[src/rtl/psr_flag_ctrl_pkg.sv]
// Shared definitions for the 65C02 status-register block: flag bit positions,
// flag-instruction encodings, interrupt-entry FSM states and P packing helpers.
package psr_pkg;

  localparam int PSR_N = 7;
  localparam int PSR_V = 6;
  localparam int PSR_5 = 5;
  localparam int PSR_B = 4;
  localparam int PSR_D = 3;
  localparam int PSR_I = 2;
  localparam int PSR_Z = 1;
  localparam int PSR_C = 0;

  localparam logic [7:0] PSR_RESET_P = 8'h34;

  typedef enum logic [2:0] {
    FOP_CLC = 3'd0,
    FOP_SEC = 3'd1,
    FOP_CLI = 3'd2,
    FOP_SEI = 3'd3,
    FOP_CLD = 3'd4,
    FOP_SED = 3'd5,
    FOP_CLV = 3'd6
  } flag_op_e;

  typedef enum logic [1:0] {
    IDLE = 2'd0,
    SNAP = 2'd1,
    PUSH = 2'd2,
    MASK = 2'd3
  } psr_fsm_e;

  // Only N,V,D,I,Z,C are storage; bits 5 and 4 are not kept in the register.
  function automatic logic [5:0] psr_pack(input logic [7:0] p);
    return {p[PSR_N], p[PSR_V], p[PSR_D], p[PSR_I], p[PSR_Z], p[PSR_C]};
  endfunction

  function automatic logic [7:0] psr_unpack(input logic [5:0] r);
    return {r[5], r[4], 1'b1, 1'b1, r[3], r[2], r[1], r[0]};
  endfunction

endpackage

[src/rtl/psr_flag_ctrl_if.sv]
// Stack-push handshake carrying the P snapshot during interrupt entry.
interface psr_flag_ctrl_if;
  logic       push_valid;
  logic [7:0] push_data;
  logic       push_ready;

  modport master (output push_valid, output push_data, input push_ready);
  modport slave  (input push_valid, input push_data, output push_ready);
endinterface

[src/rtl/psr_flag_ctrl_so_edge_sync.sv]
// Synchroniser for the asynchronous SO pin plus a one-cycle falling-edge pulse.
module so_edge_sync #(
  parameter int SO_SYNC_STAGES = 2
) (
  input  logic clk_i,
  input  logic rst_ni,
  input  logic so_n_i,
  output logic fall_o
);

  logic [SO_SYNC_STAGES-1:0] sync_q;
  logic                      prev_q;
  logic [SO_SYNC_STAGES:0]   arm_q;

  // arm_q fills with ones once the chain and prev_q hold only post-reset samples,
  // so a pin already low when reset releases is not mistaken for an edge.
  always_ff @(posedge clk_i or negedge rst_ni) begin
    if (!rst_ni) begin
      sync_q <= '1;
      prev_q <= 1'b1;
      arm_q  <= '0;
    end else begin
      sync_q <= {sync_q[SO_SYNC_STAGES-2:0], so_n_i};
      prev_q <= sync_q[SO_SYNC_STAGES-1];
      arm_q  <= {arm_q[SO_SYNC_STAGES-1:0], 1'b1};
    end
  end

  assign fall_o = (&arm_q) & prev_q & ~sync_q[SO_SYNC_STAGES-1];

endmodule

[src/rtl/psr_flag_ctrl.sv]
// 65C02 processor status register: per-flag write arbitration, SO pin handling
// and the interrupt-entry sequence that pushes P and then masks interrupts.
module psr_flag_ctrl
  import psr_pkg::*;
#(
  parameter int         SO_SYNC_STAGES = 2,
  parameter logic [7:0] RESET_P        = PSR_RESET_P,
  parameter bit         CLEAR_D_ON_INT = 1'b1
) (
  input  logic              phi2,
  input  logic              resb,
  input  logic [3:0]        alu_nvzc,
  input  logic [3:0]        alu_we,
  input  logic              flag_op_v,
  input  logic [2:0]        flag_op,
  input  logic              pull_load,
  input  logic [7:0]        db_in,
  input  logic              int_start,
  input  logic              int_is_brk,
  input  logic              so_n,
  output logic [7:0]        p_out,
  output logic              int_done,
  output logic              busy,
  psr_flag_ctrl_if.master   push
);

  psr_fsm_e   state_q, state_d;
  logic [5:0] p_q, p_d;
  logic       brk_q, brk_d;
  logic [7:0] push_data_q, push_data_d;
  logic       push_valid_c;
  logic [7:0] push_data_c;
  logic       mask_en;
  logic       so_fall;
  logic [7:0] p_cur;
  logic [7:0] p_nxt;
  logic [7:0] snap;

  so_edge_sync #(
    .SO_SYNC_STAGES (SO_SYNC_STAGES)
  ) u_so_sync (
    .clk_i  (phi2),
    .rst_ni (resb),
    .so_n_i (so_n),
    .fall_o (so_fall)
  );

  assign p_cur = psr_unpack(p_q);
  assign snap  = {p_q[5], p_q[4], 1'b1, brk_q, p_q[3:0]};

  // Interrupt-entry sequencer
  always_comb begin
    state_d      = state_q;
    brk_d        = brk_q;
    push_data_d  = push_data_q;
    push_valid_c = 1'b0;
    push_data_c  = push_data_q;
    mask_en      = 1'b0;
    int_done     = 1'b0;
    unique case (state_q)
      IDLE: begin
        if (int_start) begin
          state_d = SNAP;
          brk_d   = int_is_brk;
        end
      end
      SNAP: begin
        push_valid_c = 1'b1;
        push_data_c  = snap;
        push_data_d  = snap;
        state_d      = push.push_ready ? MASK : PUSH;
      end
      PUSH: begin
        push_valid_c = 1'b1;
        if (push.push_ready) state_d = MASK;
      end
      MASK: begin
        mask_en  = 1'b1;
        int_done = 1'b1;
        state_d  = IDLE;
      end
      default: state_d = IDLE;
    endcase
  end

  // Flag arbitration: lowest priority source applied first, later ones override.
  always_comb begin
    p_nxt = p_cur;
    if (so_fall) p_nxt[PSR_V] = 1'b1;
    if (alu_we[3]) p_nxt[PSR_N] = alu_nvzc[3];
    if (alu_we[2]) p_nxt[PSR_V] = alu_nvzc[2];
    if (alu_we[1]) p_nxt[PSR_Z] = alu_nvzc[1];
    if (alu_we[0]) p_nxt[PSR_C] = alu_nvzc[0];
    if (flag_op_v) begin
      case (flag_op)
        FOP_CLC: p_nxt[PSR_C] = 1'b0;
        FOP_SEC: p_nxt[PSR_C] = 1'b1;
        FOP_CLI: p_nxt[PSR_I] = 1'b0;
        FOP_SEI: p_nxt[PSR_I] = 1'b1;
        FOP_CLD: p_nxt[PSR_D] = 1'b0;
        FOP_SED: p_nxt[PSR_D] = 1'b1;
        FOP_CLV: p_nxt[PSR_V] = 1'b0;
        default: ;
      endcase
    end
    if (pull_load) p_nxt = db_in;
    if (mask_en) begin
      p_nxt[PSR_I] = 1'b1;
      if (CLEAR_D_ON_INT) p_nxt[PSR_D] = 1'b0;
    end
    p_d = psr_pack(p_nxt);
  end

  always_ff @(posedge phi2 or negedge resb) begin
    if (!resb) begin
      state_q     <= IDLE;
      p_q         <= psr_pack(RESET_P);
      brk_q       <= 1'b0;
      push_data_q <= '0;
    end else begin
      state_q     <= state_d;
      p_q         <= p_d;
      brk_q       <= brk_d;
      push_data_q <= push_data_d;
    end
  end

  assign p_out           = p_cur;
  assign busy            = (state_q != IDLE);
  assign push.push_valid = push_valid_c;
  assign push.push_data  = push_data_c;

  // A new interrupt request may only arrive once the previous entry has finished.
  assert property (@(posedge phi2) disable iff (!resb) !(int_start && busy));

endmodule

[src/flat_wrapper.sv]
// flat-port wrapper written by rule: the top's interface ports become plain ports
module psr_flag_ctrl_flat import psr_pkg::*;
#(
  parameter int         SO_SYNC_STAGES = 2,
  parameter logic [7:0] RESET_P        = PSR_RESET_P,
  parameter bit         CLEAR_D_ON_INT = 1'b1
)
  (phi2, resb, alu_nvzc, alu_we, flag_op_v, flag_op, pull_load, db_in, int_start, int_is_brk, so_n, p_out, int_done, busy, push_push_valid, push_push_data, push_push_ready);
  psr_flag_ctrl_if push_i ();
  input  logic phi2;
  input  logic resb;
  input  logic [3:0] alu_nvzc;
  input  logic [3:0] alu_we;
  input  logic flag_op_v;
  input  logic [2:0] flag_op;
  input  logic pull_load;
  input  logic [7:0] db_in;
  input  logic int_start;
  input  logic int_is_brk;
  input  logic so_n;
  output logic [7:0] p_out;
  output logic int_done;
  output logic busy;
  output wire logic [$bits(push_i.push_valid)-1:0] push_push_valid;
  output wire logic [$bits(push_i.push_data)-1:0] push_push_data;
  input wire logic [$bits(push_i.push_ready)-1:0] push_push_ready;
  assign push_push_valid = push_i.push_valid;
  assign push_push_data = push_i.push_data;
  assign push_i.push_ready = push_push_ready;
  psr_flag_ctrl #(.SO_SYNC_STAGES(SO_SYNC_STAGES), .RESET_P(RESET_P), .CLEAR_D_ON_INT(CLEAR_D_ON_INT)) u_core (.phi2(phi2), .resb(resb), .alu_nvzc(alu_nvzc), .alu_we(alu_we), .flag_op_v(flag_op_v), .flag_op(flag_op), .pull_load(pull_load), .db_in(db_in), .int_start(int_start), .int_is_brk(int_is_brk), .so_n(so_n), .p_out(p_out), .int_done(int_done), .busy(busy), .push(push_i));
endmodule
[config.mk]
export PLATFORM = ihp-sg13g2
export DESIGN_NAME = psr_flag_ctrl_flat
export DESIGN_NICKNAME = d
export VERILOG_FILES = /design/src/rtl/psr_flag_ctrl_pkg.sv /design/src/rtl/psr_flag_ctrl_if.sv /design/src/rtl/psr_flag_ctrl_so_edge_sync.sv /design/src/rtl/psr_flag_ctrl.sv /design/src/flat_wrapper.sv
export SDC_FILE = /design/constraint.sdc
export NUM_CORES = 1
export LEC_CHECK = 0
export BUFFER_PORTS_ARGS = -buffer_cell sg13g2_buf_4
export CORE_AREA = 35 35 98 101
export DETAILED_ROUTE_END_ITERATION = 10
export DIE_AREA = 0 0 133 136
export GPL_ROUTABILITY_DRIVEN = 0
export PLACE_DENSITY = 0.83
export SYNTH_ARGS = -nofsm -noshare
export SYNTH_HDL_FRONTEND = slang
export SYNTH_SLANG_ARGS = --single-unit
[constraint.sdc]
create_clock -name phi2 -period 2 [get_ports phi2]
set_clock_uncertainty 0.15 [all_clocks]
set_input_delay 0.4 -clock phi2 [delete_from_list [all_inputs] [get_ports phi2]]
set_output_delay 0.4 -clock phi2 [all_outputs]
set_load 0.05 [all_outputs]
==> flow_summary.yaml, run 1 <==
synth:
  synth_area_mm2: 0.00179
  netlist.area_leader.share: 0.630
  yosys-top-cells-count: "dfrbpq_1 (23), mux2_1 (13), o21ai_1 (7)"
  synth-warning-count: 1
  synthFlopType: "dfrbpq_1"
  yosys-top-cells-area: "dfrbpq_1 (63%), mux2_1 (13%), o21ai_1 (3.5%)"
  synth.most_common_cell: "dfrbpq_1"
  avgSynthCellArea_um2: 21.6
  yosysSeqAreaShare: 0.630
  synth_cell_types: 19
  ys_seq_elements: 23
  synth_area_leader_cell: "dfrbpq_1"
  syn_inst: 83
drt:
  vias: 689
  metal2_length_mm: 2.55
  metal3WireLength_mm: 1.60
  drt-initial-drc-count: 27
  maxUsedRoutingLayer: "Metal4"
  ant_nets: 0
  drc: 0
  route.metal4.wl_um: 8
  firstDrtPassIters: 2
  vias_per_cell: 5.18
  wl_per_cell_um: 31.2
  wl_mm: 4.16
cts:
  root_buffer: "buf_2"
  numCtsBuffers: 5
  h-tree-depth: 2
  cts_setup_buffers: 0
  clock_latency_ns: 0.20
  cts_tree: "built"
  path_clk_slew_ns: 0.06
  cts_buffer_depth: 2
  hold_buffers: 0
  ctsResizeCount: 0
  cts.sinks: 23
timing:
  rsz0062_at_grt: "no"
  timing_hold_violations_final: 0
  setup-violations-final: 0
  drv_fanout: 0
  min_period_ns: 1.68
  tns_ns: 0
  slew_viol_final: 0
  timing.fmax_ghz: 0.595
  worstMarginPinSlew_ns: 0.228
  max-slew-margin-rel: 0.909
  finalCritPeriodShare: 0.841
min_path:
  worst_hold_path_type: "flop to flop"
floorplanning:
  die_area_mm2: 0.0181
  ioPinCount: 46
  start_util: 0.470
  die_h_um: 136
  die_w_um: 133
  row_count: 16
  core_mm2: 0.00380
  nWellTaps: 0
power_and_ir_drop:
  vdd_drop_max_mv: 5.28
  clkPwrFrac: 0.088
  p_leak_nw: 105
  internal-power_mw: 1.11
  pwr-share-comb: 0.407
  finalPower_mw: 1.65
  power.density_mw_per_mm2: 674
  netSwitchingFraction: 0.326
  pwr-share-seq: 0.505
  p_sw_uw: 536
placement:
  place_hpwl_mm: 3.59
  portBuffers: 41
  placed_cell_area_mm2: 0.00239
worst_setup_path:
  end_kind: "output port"
  path_cells: "nand2b_1 -> buf_1 -> nand2_1 -> o21ai_1 -> buf_4"
  crit_slowest_cell: "dfrbpq_1"
  required_ns: 1.45
  crit_fanout: 8
  path_class: "flop to output port"
  critPathMaxStageDelay_ns: 0.27
  critPathArrivalTime_ns: 1.13
  crit_path_start_kind: "flop"
  cp.buffers_inverters: 2
  crit_family: "buffers and inverters"
global_routing:
  grt_pass1_vias: 751
  grt_max_degree: 9
  antenna_found_initial: 0
  grt_usage: 0.0318
  grt_overflow_total: 0
  grt_pass1_wl_mm: 5.81
outcome:
  status: "completed"
final_layout:
  nFillCells: 184
  drive_above_1_share: 0.353
  num_antenna_cells: 0
  design_area_mm2: 0.00244
  nets: 161
  area_delta_synth_final_pct: 36.5
job:
  drv_cap: 0
sequential cells by signal, indices dropped and copies added (netlist names):
name and flops:
u_core.brk_q 1, u_core.state_q 2, u_core.push_data_q 8, u_core.p_q 6
u_core.u_so_sync.arm_q 3, u_core.u_so_sync.prev_q 1, u_core.u_so_sync.sync_q 2
per-stage QoR:
| stage | hold slack, ns | cells | setup WS (ns) | utilization |
|---|---|---|---|---|
| final | 0.0550 | 133 | 0.319 | 0.642 |
| after global routing | 0.0656 | 133 | 0.213 | 0.642 |
| after global placement | 0.0369 | 127 | 0.542 | 0.629 |
| after floorplan | 0.0336 | 85 | 0.624 | - |
| after detailed placement | 0.0380 | 127 | 0.531 | 0.629 |
| after CTS | 0.0559 | 133 | 0.298 | 0.642 |
power groups by stage:
stage | clock network [mW] | registers [mW] | logic, mW
detailed placement | 0 | 0.845 | 0.685
floorplan | 0 | 0.855 | 0.402
CTS | 0.149 | 0.832 | 0.689
finish | 0.145 | 0.831 | 0.670
global placement | 0 | 0.840 | 0.675
global route | 0.163 | 0.838 | 0.715
layout by cell type, fill, tap and decap left out, drive strengths merged, types with 3 or more instances in the layout:
cell type / n
buf: 51
dfrbpq: 23
mux2: 13
o21ai: 7
inv: 5
nand2b: 5
nand2: 5
nor2: 5
a21oi: 4
nor2b: 3
tiehi: 3
per-layer routing:
metal / vias up / global-route usage
Metal1: 390 / -
Metal2: 295 / 0.0854
Metal3: 4 / 0.0463
Metal4: 0 / 0
Metal5: - / 0
worst reg2reg max path: stages, from the launching register on:
cell	delay, ns
dfrbpq_1	0.27
nand2b_1	0.12
buf_1	0.21
mux2_1	0.22
cell families (layout without fill, tap and decap cells):
kind of cell / Yosys count / after routing / share of synthesized area
AO/OA/AOI/OAI: 11 / 11 / 0.0558
XOR/XNOR: 2 / 2 / 0.0162
buffers and inverters: 8 / 56 / 0.0365
flip-flops: 23 / 23 / 0.630
multiplexers: 13 / 13 / 0.132
other: 1 / 3 / 0.00406
AND/OR/NAND/NOR: 25 / 25 / 0.126
layout make-up:
cell class | count | area [um^2] | share of cell area
Clock buffer | 5 | 45.4 | 0.0186
Clock inverter | 1 | 5.44 | 0.00223
Inverter | 4 | 21.8 | 0.00892
Multi-Input combinational cell | 51 | 590 | 0.241
Sequential cell | 23 | 1130 | 0.461
Tie cell | 3 | 21.8 | 0.00892
Timing Repair Buffer | 46 | 631 | 0.259
worst paths after layout:
path                                              end  cells after the start                  startpoint  slack, ns
setup / recovery                    push_push_data[2]                      5           u_core.state_q[1]       0.32
hold / removal             u_core.u_so_sync.sync_q[1]                      0  u_core.u_so_sync.sync_q[0]       0.06
setup reg to reg                u_core.push_data_q[3]                      3           u_core.state_q[1]       0.91
hold reg to reg            u_core.u_so_sync.sync_q[1]                      0  u_core.u_so_sync.sync_q[0]       0.06
max in group asynchronous           u_core.state_q[1]                      3                        resb       1.02
min in group asynchronous       u_core.push_data_q[7]                      1                        resb       0.25
No activity file was read; power rests on OpenSTA's default activity.
==> run 2, diff against run 1 <==
--- a/config.mk
+++ b/config.mk
@@ -5,10 +5,11 @@
 export SDC_FILE = /design/constraint.sdc
 export NUM_CORES = 1
 export LEC_CHECK = 0
+export ABC_AREA = 1
 export BUFFER_PORTS_ARGS = -buffer_cell sg13g2_buf_4
-export CORE_AREA = 35 35 98 101
+export CORE_MARGIN = 35
+export CORE_UTILIZATION = 44
 export DETAILED_ROUTE_END_ITERATION = 10
-export DIE_AREA = 0 0 133 136
 export GPL_ROUTABILITY_DRIVEN = 0
 export PLACE_DENSITY = 0.83
 export SYNTH_ARGS = -nofsm -noshare
==> constraint.sdc (replaced) <==
create_clock -name phi2 -period 1.5 [get_ports phi2]
set_clock_uncertainty 0.15 [all_clocks]
set_input_delay 0.3 -clock phi2 [delete_from_list [all_inputs] [get_ports phi2]]
set_output_delay 0.3 -clock phi2 [all_outputs]
set_load 0.05 [all_outputs]
==> run 2 against run 1 <==
Effect of this change: combinational power grew 43%; register-to-register slack lost 0.36 ns; highest routed layer unchanged; sequential power rose by 31%; first-iteration DRC count rose by 26%; largest power group unchanged; flip-flop and latch count unchanged; critical endpoint unchanged; routed wire length is 9.7% higher; clock-buffer cell count unchanged; clock power rose by 30%.
==> flow_summary.yaml, run 2 <==
outcome:
  status: "completed"
timing:
  slew_viol_final: 0
  timing.fmax_ghz: 0.712
  max-slew-margin-rel: 0.911
  timing_hold_violations_final: 0
  worstMarginPinSlew_ns: 0.223
  drv_fanout: 0
  min_period_ns: 1.40
  tns_ns: 0
  finalCritPeriodShare: 0.936
  setup-violations-final: 0
cts:
  cts.sinks: 23
  clock_latency_ns: 0.20
  root_buffer: "buf_2"
  path_clk_slew_ns: 0.07
  h-tree-depth: 2
  numCtsBuffers: 5
  cts_buffer_depth: 2
  hold_buffers: 0
  cts_tree: "built"
global_routing:
  antenna_found_initial: 0
  grt_pass1_vias: 892
  grt_overflow_total: 0
  grt_pass1_wl_mm: 6.43
  grt_max_degree: 9
  grt_usage: 0.0341
min_path:
  worst_hold_path_type: "flop to flop"
  hold-path-cell-count: 0
synth:
  syn_inst: 113
  netlist.area_leader.share: 0.594
  synth_area_leader_cell: "dfrbpq_1"
  synth_area_mm2: 0.00190
  synth_cell_types: 20
  synthFlopType: "dfrbpq_1"
  yosys-top-cells-area: "dfrbpq_1 (59%), nand2_1 (10%), o21ai_1 (4.3%)"
  yosysSeqAreaShare: 0.594
  synth.most_common_cell: "nand2_1"
  avgSynthCellArea_um2: 16.8
  ys_seq_elements: 23
  synth-warning-count: 1
  yosys-top-cells-count: "nand2_1 (27), dfrbpq_1 (23), inv_1 (11), nor2_1 (11), o21ai_1 (9)"
worst_setup_path:
  end_kind: "output port"
  cp.buffers_inverters: 3
  cpMostUsedCell: "buf_4"
  crit_family: "buffers and inverters"
  critPathArrivalTime_ns: 0.95
  path_class: "flop to output port"
  path_cells: "inv_4 -> nand2_2 -> buf_4 -> nand2_1 -> o21ai_1 -> buf_4"
  rr_worst_depth: 5
  crit_slowest_cell: "dfrbpq_2"
  path_depth: 6
  crit_path_start_kind: "flop"
  required_ns: 1.05
  crit_fanout: 8
  critPathMaxStageDelay_ns: 0.21
power_and_ir_drop:
  vdd_drop_max_mv: 11.1
  finalPower_mw: 2.24
  power.density_mw_per_mm2: 869
  p_leak_nw: 103
final_layout:
  final_common_cell: "buf_4"
  area_delta_synth_final_pct: 36.1
  layout_common_cells: "buf_4 (42), nand2_1 (27), dfrbpq_1 (21)"
  regMostFlops: "u_core.push_data_q"
  largest_reg_flops: 8
  fin_cells: 166
  largest_registers: "u_core.push_data_q (8), u_core.p_q (6), u_core.u_so_sync.arm_q (3)"
  num_antenna_cells: 0
  final_util: 0.653
  drive_above_1_share: 0.349
  design_area_mm2: 0.00258
  nets: 194
floorplanning:
  die_w_um: 136
  core_mm2: 0.00395
  start_util: 0.480
  die_h_um: 136
  die_area_mm2: 0.0184
  ioPinCount: 46
  nWellTaps: 0
  row_count: 16
placement:
  portBuffers: 41
  place_hpwl_mm: 3.92
  placed_cell_area_mm2: 0.00250
  dp_cells: 157
drt:
  vias_per_cell: 5.22
  wl_mm: 4.56
  ant_nets: 0
  vias: 867
  wl_per_cell_um: 27.5
  firstDrtPassIters: 4
  drc: 0
  drt-initial-drc-count: 34
job:
  drv_cap: 0
## run 2: worst paths after layout
check	slack [ns]	start	endpoint
min in group asynchronous	0.14	resb	u_core.p_q[1]
max in group asynchronous	0.78	resb	u_core.push_data_q[2]
worst max-delay path	0.1	u_core.state_q[1]	push_push_data[2]
worst max register to register	0.55	u_core.state_q[1]	u_core.push_data_q[1]
worst min register to register	0.05	u_core.u_so_sync.sync_q[0]	u_core.u_so_sync.sync_q[1]
worst min-delay path	0.05	u_core.u_so_sync.sync_q[0]	u_core.u_so_sync.sync_q[1]
## run 2: area by class of cell
class | instances | area [um^2]
sequential | 23 | 1130
clock buffer | 5 | 45.4
tie | 3 | 21.8
multi-input combinational | 72 | 635
clock inverter | 1 | 5.44
inverter | 14 | 88.9
fill | 205 | 1370
timing repair buffer | 48 | 653
## run 2: routing by layer
| layer | vias to the layer above | global-route usage | wire (um) |
|---|---|---|---|
| Metal1 | 476 | - | - |
| Metal2 | 385 | 0.0807 | 2530 |
| Metal5 | - | 0 | 0 |
| Metal4 | 0 | 0.000496 | 36 |
| Metal3 | 6 | 0.0575 | 1990 |
## run 2: what timing repair did
| action | CTS | global route |
|---|---|---|
| pin swaps | 0 | 1 |
| gates resized for setup | 3 | 1 |
| setup buffers | 0 | 3 |
| endpoints found under the setup margin | 4 | 4 |
## run 2: cell families after synthesis
group,Yosys count,share of synthesized area
compound gates,17,0.0861
simple gates,51,0.212
mux,2,0.0211
flops,23,0.594
other cells,1,0.00383
xor+xnor,2,0.0153
buf+inv,17,0.0670
## run 2: worst register-to-register path, stage by stage (launching register included)
cell and delay, ns:
dfrbpq_2 0.21, inv_4 0.03, nand2_2 0.10, buf_4 0.13, o21ai_1 0.12, buf_1 0.10
## run 2: through the flow
| stage | worst slack [ns] | hold slack (ns) |
|---|---|---|
| floorplan | 0.193 | 0.0336 |
| global placement | 0.160 | 0.0362 |
| detailed placement | 0.136 | 0.0365 |
| CTS | -0.00284 | 0.0541 |
| global route | -0.00265 | 0.0370 |
| finish | 0.0955 | 0.0522 |
## run 2: where the power goes
part	switching [mW]	total, mW	internal [mW]
Sequential	0.0472	1.09	1.05
Combinational	0.601	0.960	0.359
Clock	0.120	0.189	0.0686
==> run 3, diff against run 2 <==
--- a/config.mk
+++ b/config.mk
@@ -7,7 +7,6 @@
 export LEC_CHECK = 0
 export ABC_AREA = 1
 export BUFFER_PORTS_ARGS = -buffer_cell sg13g2_buf_4
-export CORE_MARGIN = 35
 export CORE_UTILIZATION = 44
 export DETAILED_ROUTE_END_ITERATION = 10
 export GPL_ROUTABILITY_DRIVEN = 0
==> run 3 against run 2 <==
Effect of this change: clock-buffer cell count stayed put; first-iteration DRC count up 47%; sequential share of layout area is 0.25 points lower; global-route usage increased by 2.0 points; via count down 3.3%; largest power group unchanged; highest routed layer unchanged.
==> flow_summary.yaml, run 3 (synthesized netlist as in run 2, its figures left out) <==
drt:
  firstDrtPassIters: 4
  vias: 838
  wl_per_cell_um: 21.7
  vias_per_cell: 4.99
  drc: 0
  wl_mm: 3.64
  ant_nets: 0
  drt-initial-drc-count: 50
placement:
  pre_cts_slack_ns: 0.150
  portBuffers: 41
  place_hpwl_mm: 3.06
timing:
  drv_fanout: 0
  tns_ns: 0
  slew_viol_final: 0
  timing.final.ws_setup_ns: 0.124
  min_period_ns: 1.38
  timing.fmax_ghz: 0.727
  finalCritPeriodShare: 0.918
  rsz0062_at_grt: "no"
  max-slew-margin-rel: 0.917
  holdWs_ns: 0.0516
  setup-violations-final: 0
  timing_hold_violations_final: 0
  worstMarginPinSlew_ns: 0.208
final_layout:
  drive_above_1_share: 0.345
  final_util: 0.657
  register_area_mm2: 0.00113
  final_common_cell: "buf_4"
  num_antenna_cells: 0
  regMostFlops: "u_core.push_data_q"
  area_delta_synth_final_pct: 36.8
  largest_registers: "u_core.push_data_q (8), u_core.p_q (6), u_core.u_so_sync.arm_q (3)"
  multiInputGateArea_um2: 635
  nets: 196
  largest_reg_flops: 8
  layout_common_cells: "buf_4 (42), nand2_1 (27), dfrbpq_1 (21)"
  nFillCells: 196
floorplanning:
  core_mm2: 0.00395
  start_util: 0.480
  die_h_um: 101
  die_w_um: 101
  row_count: 16
  die_area_mm2: 0.0101
  nWellTaps: 0
  ioPinCount: 46
power_and_ir_drop:
  vdd_drop_max_mv: 7.69
  power.density_mw_per_mm2: 862
  finalPower_mw: 2.24
  p_leak_nw: 104
worst_setup_path:
  crit_path_start_kind: "flop"
  crit_slowest_cell: "dfrbpq_2"
  required_ns: 1.05
  cp.buffers_inverters: 2
  crit_family: "buffers and inverters"
  end_kind: "output port"
  critPathArrivalTime_ns: 0.93
  critPathMaxStageDelay_ns: 0.24
  path_class: "flop to output port"
  cpMostUsedCell: "buf_4"
  crit_fanout: 8
  path_cells: "nand2_2 -> buf_4 -> o21ai_1 -> buf_4"
cts:
  numCtsBuffers: 5
  root_buffer: "buf_2"
  cts.sinks: 23
  clock_latency_ns: 0.19
  h-tree-depth: 2
  hold_buffers: 0
  path_clk_slew_ns: 0.06
  cts_tree: "built"
  cts_buffer_depth: 2
job:
  drv_cap: 0
global_routing:
  grt_overflow_total: 0
  grt_pass1_wl_mm: 5.75
  grt_pass1_vias: 869
  antenna_found_initial: 0
  grt_usage: 0.0544
  grt_max_degree: 9
min_path:
  worst_hold_path_type: "flop to flop"
outcome:
  status: "completed"
run 3: cell types whose count changed in the layout (fill, tap and decap cells not counted):
cell   change
buf_1      +2
run 3: worst reg2reg max path, stage by stage, from the launching register on:
cell and delay (ns):
dfrbpq_2 0.24, nand2_2 0.09, buf_4 0.11, o21ai_1 0.13
buf_1 0.10
run 3: area by class of cell:
cell class	count	share of cell area
Sequential cell	23	0.436
Multi-Input combinational cell	72	0.245
Timing Repair Buffer	50	0.257
Inverter	14	0.0343
Clock buffer	5	0.0175
Tie cell	3	0.00839
Clock inverter	1	0.00210
run 3: metal layers:
metal | routed length, um | track usage | share of wire
Metal3 | 1480 | 0.0784 | 0.41
Metal4 | 20 | 0 | 0.0055
Metal5 | 0 | 0 | 0
Metal2 | 2140 | 0.148 | 0.59
run 3: path summary, 6_finish.rpt:
check	startpoint	end	cells past startpoint	slack, ns
max in group asynchronous	resb	u_core.p_q[2]	2	0.79
hold reg to reg	u_core.u_so_sync.sync_q[0]	u_core.u_so_sync.sync_q[1]	0	0.05
hold / removal	u_core.u_so_sync.sync_q[0]	u_core.u_so_sync.sync_q[1]	0	0.05
min in group asynchronous	resb	u_core.p_q[1]	1	0.14
setup reg to reg	u_core.state_q[0]	u_core.push_data_q[7]	4	0.56
setup / recovery	u_core.state_q[0]	push_push_data[7]	4	0.12
run 3: stage by stage:
stage / instance area (um^2) / cells
6_report: 2590 / 168
5_1_grt: 2590 / 168
4_1_cts: 2550 / 163
3_5_place_dp: 2500 / 157
3_3_place_gp: 2500 / 157
2_1_floorplan: 1910 / 115
run 3: report_power, final:
| group | switching [mW] | internal, mW |
|---|---|---|
| Clock | 0.122 | 0.0687 |
| Sequential | 0.0578 | 1.05 |
| Combinational | 0.578 | 0.365 |
run 3: timing repair:
action                                  4_1_cts  5_1_grt
setup buffers                                 0        5
gates resized for setup                       3        1
endpoints found under the setup margin        4        4
pin swaps                                     0        2
